--- src/rtl/csa_accumulator.sv ---
// ---------------------------------------------------------------------------
// csa_accumulator
//
// Purpose:
//   Frame-based accumulate/subtract stage built around the 16-bit carry
//   select adder CSA. A frame of len signed operands arrives over a
//   valid/ready handshake. Each operand is added to or subtracted from a
//   running sum. The frame result is then held on a valid/ready output port
//   until downstream takes it.
//
// Ports:
//   clk        rising-edge clock
//   rst        synchronous, active-high reset
//   start      frame start request (only looked at in IDLE)
//   len        number of operands in the frame, captured with start
//   in_valid   operand beat valid
//   in_ready   block can accept an operand beat (ACCUM only)
//   in_data    two's complement operand
//   in_sub     0: acc + in_data, 1: acc - in_data
//   out_valid  frame result valid (DONE only)
//   out_ready  downstream accepts the result
//   out_sum    accumulated sum, wraps modulo 2^16
//   out_ovf    sticky signed overflow seen anywhere in the frame
//   out_carry  CSA carry-out of the last accepted beat (1 = no borrow on sub)
//   busy       high while in ACCUM or DONE
// ---------------------------------------------------------------------------

// ---------------------------------------------------------------------------
// CSA
//
// Purpose:
//   16-bit carry select adder/subtractor made of four 4-bit blocks. Each
//   block forms its sum for both possible carry-ins. The real incoming carry
//   then picks one of the two. When mod is high, B is inverted and the
//   carry-in is forced to 1, which gives A - B.
//
// Ports:
//   A         first operand
//   B         second operand
//   mod       0: add, 1: subtract
//   Y         result, modulo 2^16
//   overflow  carry-out of bit 15 (unsigned carry / not-borrow)
// ---------------------------------------------------------------------------
module CSA (
    input  logic [15:0] A,
    input  logic [15:0] B,
    input  logic        mod,
    output logic [15:0] Y,
    output logic        overflow
);

    logic [15:0] b_x;
    logic [4:0]  c;

    // Invert B for subtraction. The +1 of the two's complement is the
    // carry-in to the lowest block.
    assign b_x  = B ^ {16{mod}};
    assign c[0] = mod;

    genvar g;
    generate
        for (g = 0; g < 4; g++) begin : g_blk
            logic [4:0] s0;
            logic [4:0] s1;

            // Both speculative sums are ready before the block carry-in
            // settles. Only a 2:1 mux sits on the carry chain.
            assign s0 = {1'b0, A[4*g+3:4*g]} + {1'b0, b_x[4*g+3:4*g]};
            assign s1 = {1'b0, A[4*g+3:4*g]} + {1'b0, b_x[4*g+3:4*g]} + 5'd1;

            assign Y[4*g+3:4*g] = c[g] ? s1[3:0] : s0[3:0];
            assign c[g+1]       = c[g] ? s1[4]   : s0[4];
        end
    endgenerate

    assign overflow = c[4];

endmodule

module csa_accumulator #(
    parameter int WIDTH = 16,
    parameter int LEN_W = 8
) (
    input  logic             clk,
    input  logic             rst,
    input  logic             start,
    input  logic [LEN_W-1:0] len,
    input  logic             in_valid,
    output logic             in_ready,
    input  logic [WIDTH-1:0] in_data,
    input  logic             in_sub,
    output logic             out_valid,
    input  logic             out_ready,
    output logic [WIDTH-1:0] out_sum,
    output logic             out_ovf,
    output logic             out_carry,
    output logic             busy
);

    localparam logic [1:0] S_IDLE  = 2'd0;
    localparam logic [1:0] S_ACCUM = 2'd1;
    localparam logic [1:0] S_DONE  = 2'd2;

    localparam logic [WIDTH-1:0] MOST_NEG = {1'b1, {(WIDTH-1){1'b0}}};

    logic [1:0]       state;
    logic [WIDTH-1:0] acc;
    logic [LEN_W-1:0] cnt;
    logic             ovf;
    logic             carry;

    logic [WIDTH-1:0] csa_y;
    logic             csa_co;
    logic [WIDTH-1:0] b_eff;
    logic             sovf;
    logic             accept;

    CSA u_csa (
        .A        (acc),
        .B        (in_data),
        .mod      (in_sub),
        .Y        (csa_y),
        .overflow (csa_co)
    );

    // Signed overflow of this beat. It looks at the effective second operand
    // that the adder actually sees. The operands must share a sign, and the
    // result must have the other sign. Subtracting the most negative value
    // is handled by itself: its true negation is not representable. The
    // result really overflows whenever acc is non-negative.
    always_comb begin
        b_eff = in_sub ? ~in_data : in_data;
        sovf  = (acc[WIDTH-1] == b_eff[WIDTH-1]) &&
                (csa_y[WIDTH-1] != acc[WIDTH-1]);
        if (in_sub && (in_data == MOST_NEG)) begin
            sovf = ~acc[WIDTH-1];
        end
    end

    assign accept = (state == S_ACCUM) && in_valid;

    // Frame control and datapath registers.
    // IDLE waits for start and clears the running state.
    // ACCUM folds one operand into acc per accepted beat and counts down.
    // DONE holds the result until the output handshake.
    // A start request outside IDLE is ignored. A zero-length frame goes
    // straight to DONE with an all-zero result.
    always_ff @(posedge clk) begin
        if (rst) begin
            state <= S_IDLE;
            acc   <= '0;
            cnt   <= '0;
            ovf   <= 1'b0;
            carry <= 1'b0;
        end else begin
            case (state)
                S_IDLE: begin
                    if (start) begin
                        acc   <= '0;
                        ovf   <= 1'b0;
                        carry <= 1'b0;
                        if (len != '0) begin
                            cnt   <= len;
                            state <= S_ACCUM;
                        end else begin
                            state <= S_DONE;
                        end
                    end
                end
                S_ACCUM: begin
                    if (accept) begin
                        acc   <= csa_y;
                        carry <= csa_co;
                        ovf   <= ovf | sovf;
                        cnt   <= cnt - 1'b1;
                        if (cnt == {{(LEN_W-1){1'b0}}, 1'b1}) begin
                            state <= S_DONE;
                        end
                    end
                end
                S_DONE: begin
                    if (out_ready) begin
                        state <= S_IDLE;
                    end
                end
                default: begin
                    state <= S_IDLE;
                end
            endcase
        end
    end

    // Handshake outputs decode from state alone. This keeps any input from
    // reaching in_ready or out_valid combinationally.
    assign in_ready  = (state == S_ACCUM);
    assign out_valid = (state == S_DONE);
    assign busy      = (state == S_ACCUM) || (state == S_DONE);

    assign out_sum   = acc;
    assign out_ovf   = ovf;
    assign out_carry = carry;

endmodule

--- config.mk ---
export PLATFORM = asap7
export DESIGN_NAME = csa_accumulator
export DESIGN_NICKNAME = d
export VERILOG_FILES = /design/src/rtl/csa_accumulator.sv
export SDC_FILE = /design/constraint.sdc
export NUM_CORES = 1
export LEC_CHECK = 0
export BUFFER_PORTS_ARGS = -buffer_cell BUFx2_ASAP7_75t_R
export CAP_MARGIN = 20
export CORE_AREA = 0.8 0.8 13.7 7.5
export CORNER = TC
export DETAILED_ROUTE_END_ITERATION = 6
export DIE_AREA = 0 0 14.5 8.3
export PLACE_DENSITY_LB_ADDON = 0.1
export SLEW_MARGIN = 30
export SYNTH_ARGS = -nofsm -noshare
export SYNTH_HDL_FRONTEND = slang
export SYNTH_HIERARCHICAL = 1
export SYNTH_MINIMUM_KEEP_SIZE = 0
export SYNTH_SLANG_ARGS = --single-unit
--- constraint.sdc ---
# times in ps, capacitances in fF
create_clock -name clk -period 574 [get_ports clk]
set_input_delay 57.4 -clock clk [delete_from_list [all_inputs] [get_ports clk]]
set_output_delay 57.4 -clock clk [all_outputs]
set_load 2 [all_outputs]
==> impl_metrics.json, run 1 <==
{
  "worstSetupPathType": "reg -> reg",
  "drt-total-wl_um": 777,
  "cts_tree": "done",
  "clkLatencyLatePin_ps": 58,
  "hold_path_end": "cnt[6]$_SDFFE_PP0P_",
  "seqPwrFrac": 0.370,
  "fmaxAchievable_mhz": 1810,
  "grt_pass1_wl_um": 1220,
  "fin_skew_ps": 3.63,
  "ys_seq_area_frac": 0.229,
  "drt_first_pass_iters": 4,
  "cts_buffer_depth": 2,
  "avgViaCountPerCell": 7.19,
  "switchingPower_w": 0.0000683,
  "netlist_instances": 288,
  "gr-total-overflow": 0,
  "holdPathStages": 2,
  "critical_path.max_fanout": 4,
  "switching_share": 0.363,
  "outcome": "finished clean",
  "vias": 2769,
  "hp-class": "in -> reg",
  "grt_max_degree": 27,
  "dr_wl_m4_um": 78,
  "ys_ff_latch": 28,
  "htreeDepth": 1,
  "final_cell_mix": "BUFx2 (50), INVx1 (42), DFFHQNx1 (28)",
  "port_buffers": 50,
  "power_frac_clock": 0.160,
  "drv_slew": 0,
  "grt_pass1_vias": 2472,
  "dieHeight_um": 8.30,
  "wl_m3_um": 294,
  "internal_power_w": 0.000120,
  "ys_types": 34,
  "fin_ws_ps": 20.4,
  "drtIter0Drc": 76,
  "syn_nets": 327,
  "fin_crit_ps": 554,
  "grt_usage": 0.0815,
  "m2_length_um": 380,
  "post-place-ws_ps": 4.12,
  "io_pins": 51,
  "n_antenna_cell": 0,
  "cp-end-kind": "flip-flop",
  "synth_flop_cell": "DFFHQNx1",
  "cts_hold_buf": 0,
  "worst_pin_slew_ps": 163,
  "ctsRootBufferMaster": "BUFx4",
  "maxCapViolCount": 0,
  "cts_resized": 0,
  "setup_viol": 0,
  "place_congestion": 0.590,
  "r2r_cells": 19,
  "row_count": 24,
  "vdd_drop_max_v": 0.00138,
  "layout-drive-gt1-share": 0.439,
  "reg2reg_to": "out_ovf$_SDFFE_PP0P_",
  "slew_headroom": 0.490,
  "ys.warnings.count": 33,
  "start_util": 0.428,
  "die_x_um": 14.5,
  "synth_area_per_cell_sq_um": 0.124,
  "fin_area_sq_um": 40.7,
  "power_density_nw_per_um2": 4620,
  "syn_area_sq_um": 35.6,
  "final_common_cell": "BUFx2",
  "wl_per_cell_um": 2.02,
  "cts_num_sinks": 28,
  "fin_util": 0.489,
  "dpl.hpwl_um": 606,
  "hold_ws_ps": 21.6,
  "leakagePower_nw": 34.2,
  "fillers": 479,
  "crit_path_start_kind": "flip-flop",
  "place_area_sq_um": 40.2,
  "drcViolationCount": 0,
  "worstPathRequired_ps": 620,
  "finalHoldViolations": 0,
  "area_growth_pct": 14.2,
  "min-delay-start": "rst",
  "p_comb_frac": 0.470,
  "numCtsBuffers": 3,
  "path_clk_slew_ps": 32,
  "r2r_start": "out_sum[2]$_SDFFE_PP0P_",
  "async_flop_share": 0,
  "arrival_ps": 600,
  "layout.nets": 377,
  "ant_nets": 0,
  "final.period_utilization": 0.964,
  "core-area_sq_um": 83.3,
  "reg2reg_slack_ps": 20,
  "design.die.area_sq_um": 120
}
## Yosys cell counts, types with 6 or more instances
cell type | n | area [sq um]
OA211x2 | 7 | 0.816
XNOR2x2 | 15 | 2.41
OA21x2 | 6 | 0.612
AND2x2 | 24 | 2.10
XOR2x2 | 21 | 3.37
AO21x1 | 18 | 1.57
DFFHQNx1 | 28 | 8.16
NAND2x1 | 11 | 0.962
FAx1 | 9 | 1.84
AND4x1 | 7 | 0.714
NOR2x1 | 11 | 0.962
BUFx2 | 7 | 0.510
INVx1 | 43 | 1.88
AND3x1 | 8 | 0.700
AO32x1 | 21 | 2.45
OAI21x1 | 7 | 0.816
## critical path, stage by stage, from the launching register on
cell and delay [ps]:
DFFHQNx1 55, INVx1 17, INVx1 11, OA211x2 25, INVx1 8, OA21x2 16
AO21x1 21, OA211x2 38, INVx2 11, FAx1 49, AND4x1 35, AO21x2 30
OAI21x1 17, OR5x1 53, AO21x2 33, XNOR2x1 27, OR3x1 32, OA21x2 18
AOI211x1 17, OA221x2 27
## worst max-delay path by stage
| stage | depth (start not counted) | end | from | slack (ps) |
|---|---|---|---|---|
| 2_1_floorplan | 18 | out_ovf$_SDFFE_PP0P_ | in_sub | -3 |
| 3_3_place_gp | 18 | out_ovf$_SDFFE_PP0P_ | in_sub | 16 |
| 3_5_place_dp | 18 | out_ovf$_SDFFE_PP0P_ | in_sub | 4 |
| 4_1_cts | 19 | out_ovf$_SDFFE_PP0P_ | out_sum[2]$_SDFFE_PP0P_ | 18 |
| 5_1_grt | 19 | out_ovf$_SDFFE_PP0P_ | out_sum[2]$_SDFFE_PP0P_ | -1 |
| 6_report | 19 | out_ovf$_SDFFE_PP0P_ | out_sum[2]$_SDFFE_PP0P_ | 20 |
## power by group through the flow
stage	registers (W)	logic, W	clock network (W)
after global placement	0.0000721	0.0000877	0
final	0.0000695	0.0000885	0.0000301
after detailed placement	0.0000720	0.0000875	0
after CTS	0.0000694	0.0000878	0.0000309
after global routing	0.0000699	0.0000929	0.0000327
after floorplan	0.0000706	0.0000747	0
## sequential cells by signal, indices dropped and copies added (netlist names)
| name | flops |
|---|---|
| out_sum | 16 |
| cnt | 8 |
| state | 2 |
| out_carry | 1 |
| out_ovf | 1 |
## cells by family (layout without fill, tap and decap cells)
logic type      count (synthesis)  count (layout)  share of synthesized area
compound gates                 71              71                      0.228
xor+xnor                       41              41                      0.187
flops                          28              28                      0.229
simple gates                   79              79                      0.206
fa+ha+maj                      12              12                     0.0626
buf+inv                        57             106                     0.0876
## routing by layer
metal  vias to the layer above  track usage  share of wire
M7                           -            0              0
M6                           0            0              0
M5                           0       0.0174          0.030
M4                          37       0.0300           0.10
M3                         191        0.128           0.38
M2                        1482        0.222           0.49
M1                        1059            -              -
## cell type report
class	count	area [sq um]	share of cell area
multi-input cells	203	24.4	0.599
well taps	48	1.40	0.0344
flip-flops and latches	28	8.16	0.201
clock inverters	1	0.0729	0.00179
inverters	44	1.95	0.0480
clock buffers	3	0.306	0.00752
repair buffers	58	4.40	0.108
## per-stage QoR
step / total power, W / setup TNS (ps) / std cells
floorplan: 0.000145 / -2.66 / 288
global placement: 0.000160 / 0 / 380
detailed placement: 0.000160 / 0 / 380
CTS: 0.000188 / 0 / 384
global route: 0.000195 / -1.13 / 385
finish: 0.000188 / 0 / 385
## repair_timing
item / 4_1_cts / 5_1_grt
setup endpoints to repair: 0 / 1
endpoints found under the hold margin: 0 / 0
setup buffers: 0 / 1
Note: power is estimated with default switching activity, not from simulation.
==> inputs of run 2 (changes only) <==
--- a/config.mk
+++ b/config.mk
@@ -7,10 +7,10 @@
 export LEC_CHECK = 0
 export BUFFER_PORTS_ARGS = -buffer_cell BUFx2_ASAP7_75t_R
 export CAP_MARGIN = 20
-export CORE_AREA = 0.8 0.8 13.7 7.5
+export CORE_AREA = 0.8 0.8 12.8 7.1
 export CORNER = TC
 export DETAILED_ROUTE_END_ITERATION = 6
-export DIE_AREA = 0 0 14.5 8.3
+export DIE_AREA = 0 0 13.6 7.9
 export PLACE_DENSITY_LB_ADDON = 0.1
 export SLEW_MARGIN = 30
 export SYNTH_ARGS = -nofsm -noshare
==> run 2 against run 1 <==
Fmax up 1.4%. Die area down 11%. Sequential power about the same. Non-clock buffer count down 1. Sequential share of layout area up 0.072 points. Register-to-register slack better by 8 ps. Global-route usage up 0.77 points. Largest cell class unchanged.
==> impl_metrics.json, run 2 (synthesized netlist as in run 1, its figures left out) <==
{
  "outcome": "finished clean",
  "fin_crit_ps": 546,
  "cp_slowest_cell": "DFFHQNx1",
  "core-area_sq_um": 74.4,
  "final_cell_mix": "BUFx2 (50), INVx1 (42), DFFHQNx1 (28)",
  "dieHeight_um": 7.90,
  "fillers": 421,
  "fmaxAchievable_mhz": 1830,
  "gr-total-overflow": 0,
  "arrival_ps": 592,
  "worstSetupPathType": "reg -> reg",
  "start_util": 0.478,
  "postCtsSetupBuffers": 0,
  "dr_wl_m4_um": 84,
  "drtIter0Drc": 61,
  "place_congestion": 0.593,
  "avgViaCountPerCell": 7.16,
  "area_growth_pct": 13.8,
  "cp-end-kind": "flip-flop",
  "drt-total-wl_um": 749,
  "cpPeakStageDelay_ps": 54,
  "htreeDepth": 1,
  "cts_buffer_depth": 2,
  "grt_usage": 0.0892,
  "drv_slew": 0,
  "slew_headroom": 0.510,
  "grt_max_degree": 27,
  "m2_length_um": 356,
  "io_pins": 51,
  "finalHoldViolations": 0,
  "setup_viol": 0,
  "cts_tree": "done",
  "dpl.hpwl_um": 586,
  "hold_ws_ps": 22.1,
  "drt_first_pass_iters": 4,
  "multi_input_area_sq_um": 24.4,
  "maxCapViolCount": 0,
  "die_x_um": 13.6,
  "final_common_cell": "BUFx2",
  "hp-class": "in -> reg",
  "leakagePower_nw": 34.1,
  "grt_pass1_vias": 2494,
  "port_buffers": 50,
  "fin_ws_ps": 28.2,
  "cts_resized": 0,
  "rsz0062_at_grt": "no",
  "critical_path.max_fanout": 4,
  "power_w": 0.000187,
  "post-place-ws_ps": 11.2,
  "wl_m3_um": 287,
  "clkLatencyLatePin_ps": 57,
  "layout.nets": 376,
  "drcViolationCount": 0,
  "grt_pass1_wl_um": 1170,
  "cts_num_sinks": 28,
  "n_antenna_cell": 0,
  "largest_reg_flops": 16,
  "worst_pin_slew_ps": 157,
  "crit_path_start_kind": "flip-flop",
  "ctsRootBufferMaster": "BUFx4",
  "layout.cells.non_filler": 382,
  "row_count": 23,
  "highest-signal-layer": "M5",
  "vdd_drop_max_v": 0.00172,
  "dp_cells": 378,
  "path_clk_slew_ps": 31,
  "register_area_sq_um": 8.16,
  "cts_hold_buf": 0,
  "numCtsBuffers": 3,
  "path_common_cell": "INVx1",
  "power_density_nw_per_um2": 4610,
  "vias": 2735,
  "cp_cell_sequence": "INVx1 > INVx1 > OA211x2 > INVx1 > OA21x2 > AO21x1 > OA211x2 > INVx2 > FAx1 > AND4x1 > AO21x2 > OAI21x1 > OR5x1 > AO21x2 > XNOR2x1 > OR3x1 > OA21x2 > AOI211x1 > OA221x2",
  "wl_per_cell_um": 1.96,
  "ant_nets": 0,
  "final.period_utilization": 0.951,
  "finalSetupTns_ps": 0,
  "design.die.area_sq_um": 107,
  "worstPathRequired_ps": 620,
  "layout-drive-gt1-share": 0.438,
  "fin_skew_ps": 3.13
}
run 2: power by group:
group / switching [W] / internal, W
clock: 0.0000194 / 0.0000104
sequential: 0.00000459 / 0.0000648
combinational: 0.0000436 / 0.0000440
run 2: layer usage:
metal  GRT usage  vias up
M5        0.0139        0
M4        0.0348       29
M6             0        0
M2         0.245     1478
M3         0.142      171
M7             0        -
M1             -     1057
run 2: metrics by stage:
| stage | utilization | instance area [sq um] |
|---|---|---|
| finish | 0.545 | 40.5 |
| global route | 0.545 | 40.5 |
| CTS | 0.545 | 40.5 |
| detailed placement | 0.540 | 40.2 |
| global placement | 0.540 | 40.2 |
| floorplan | - | 36.0 |
run 2: area by class of cell:
| type | count | area share |
|---|---|---|
| multi-input combinational | 203 | 0.602 |
| tap | 46 | 0.0331 |
| timing repair buffer | 57 | 0.106 |
| sequential | 28 | 0.201 |
| clock buffer | 3 | 0.00755 |
| clock inverter | 1 | 0.00180 |
| inverter | 44 | 0.0482 |
run 2: worst max-delay path: cells and delay by family (launching register included):
family          cells  cell delay, ps
compound gates     10             239
simple gates        3             122
flops               1              54
fa+ha+maj           1              50
buf+inv             4              43
xor+xnor            1              27
run 2: final timing paths:
path	slack, ps	endpoint	cells past startpoint	start
min	22	state[0]$_SDFFE_PP0P_	2	rst
min reg2reg	67	cnt[6]$_SDFFE_PP0P_	2	cnt[6]$_SDFFE_PP0P_
max reg2reg	28	out_ovf$_SDFFE_PP0P_	19	out_sum[2]$_SDFFE_PP0P_
max	28	out_ovf$_SDFFE_PP0P_	19	out_sum[2]$_SDFFE_PP0P_
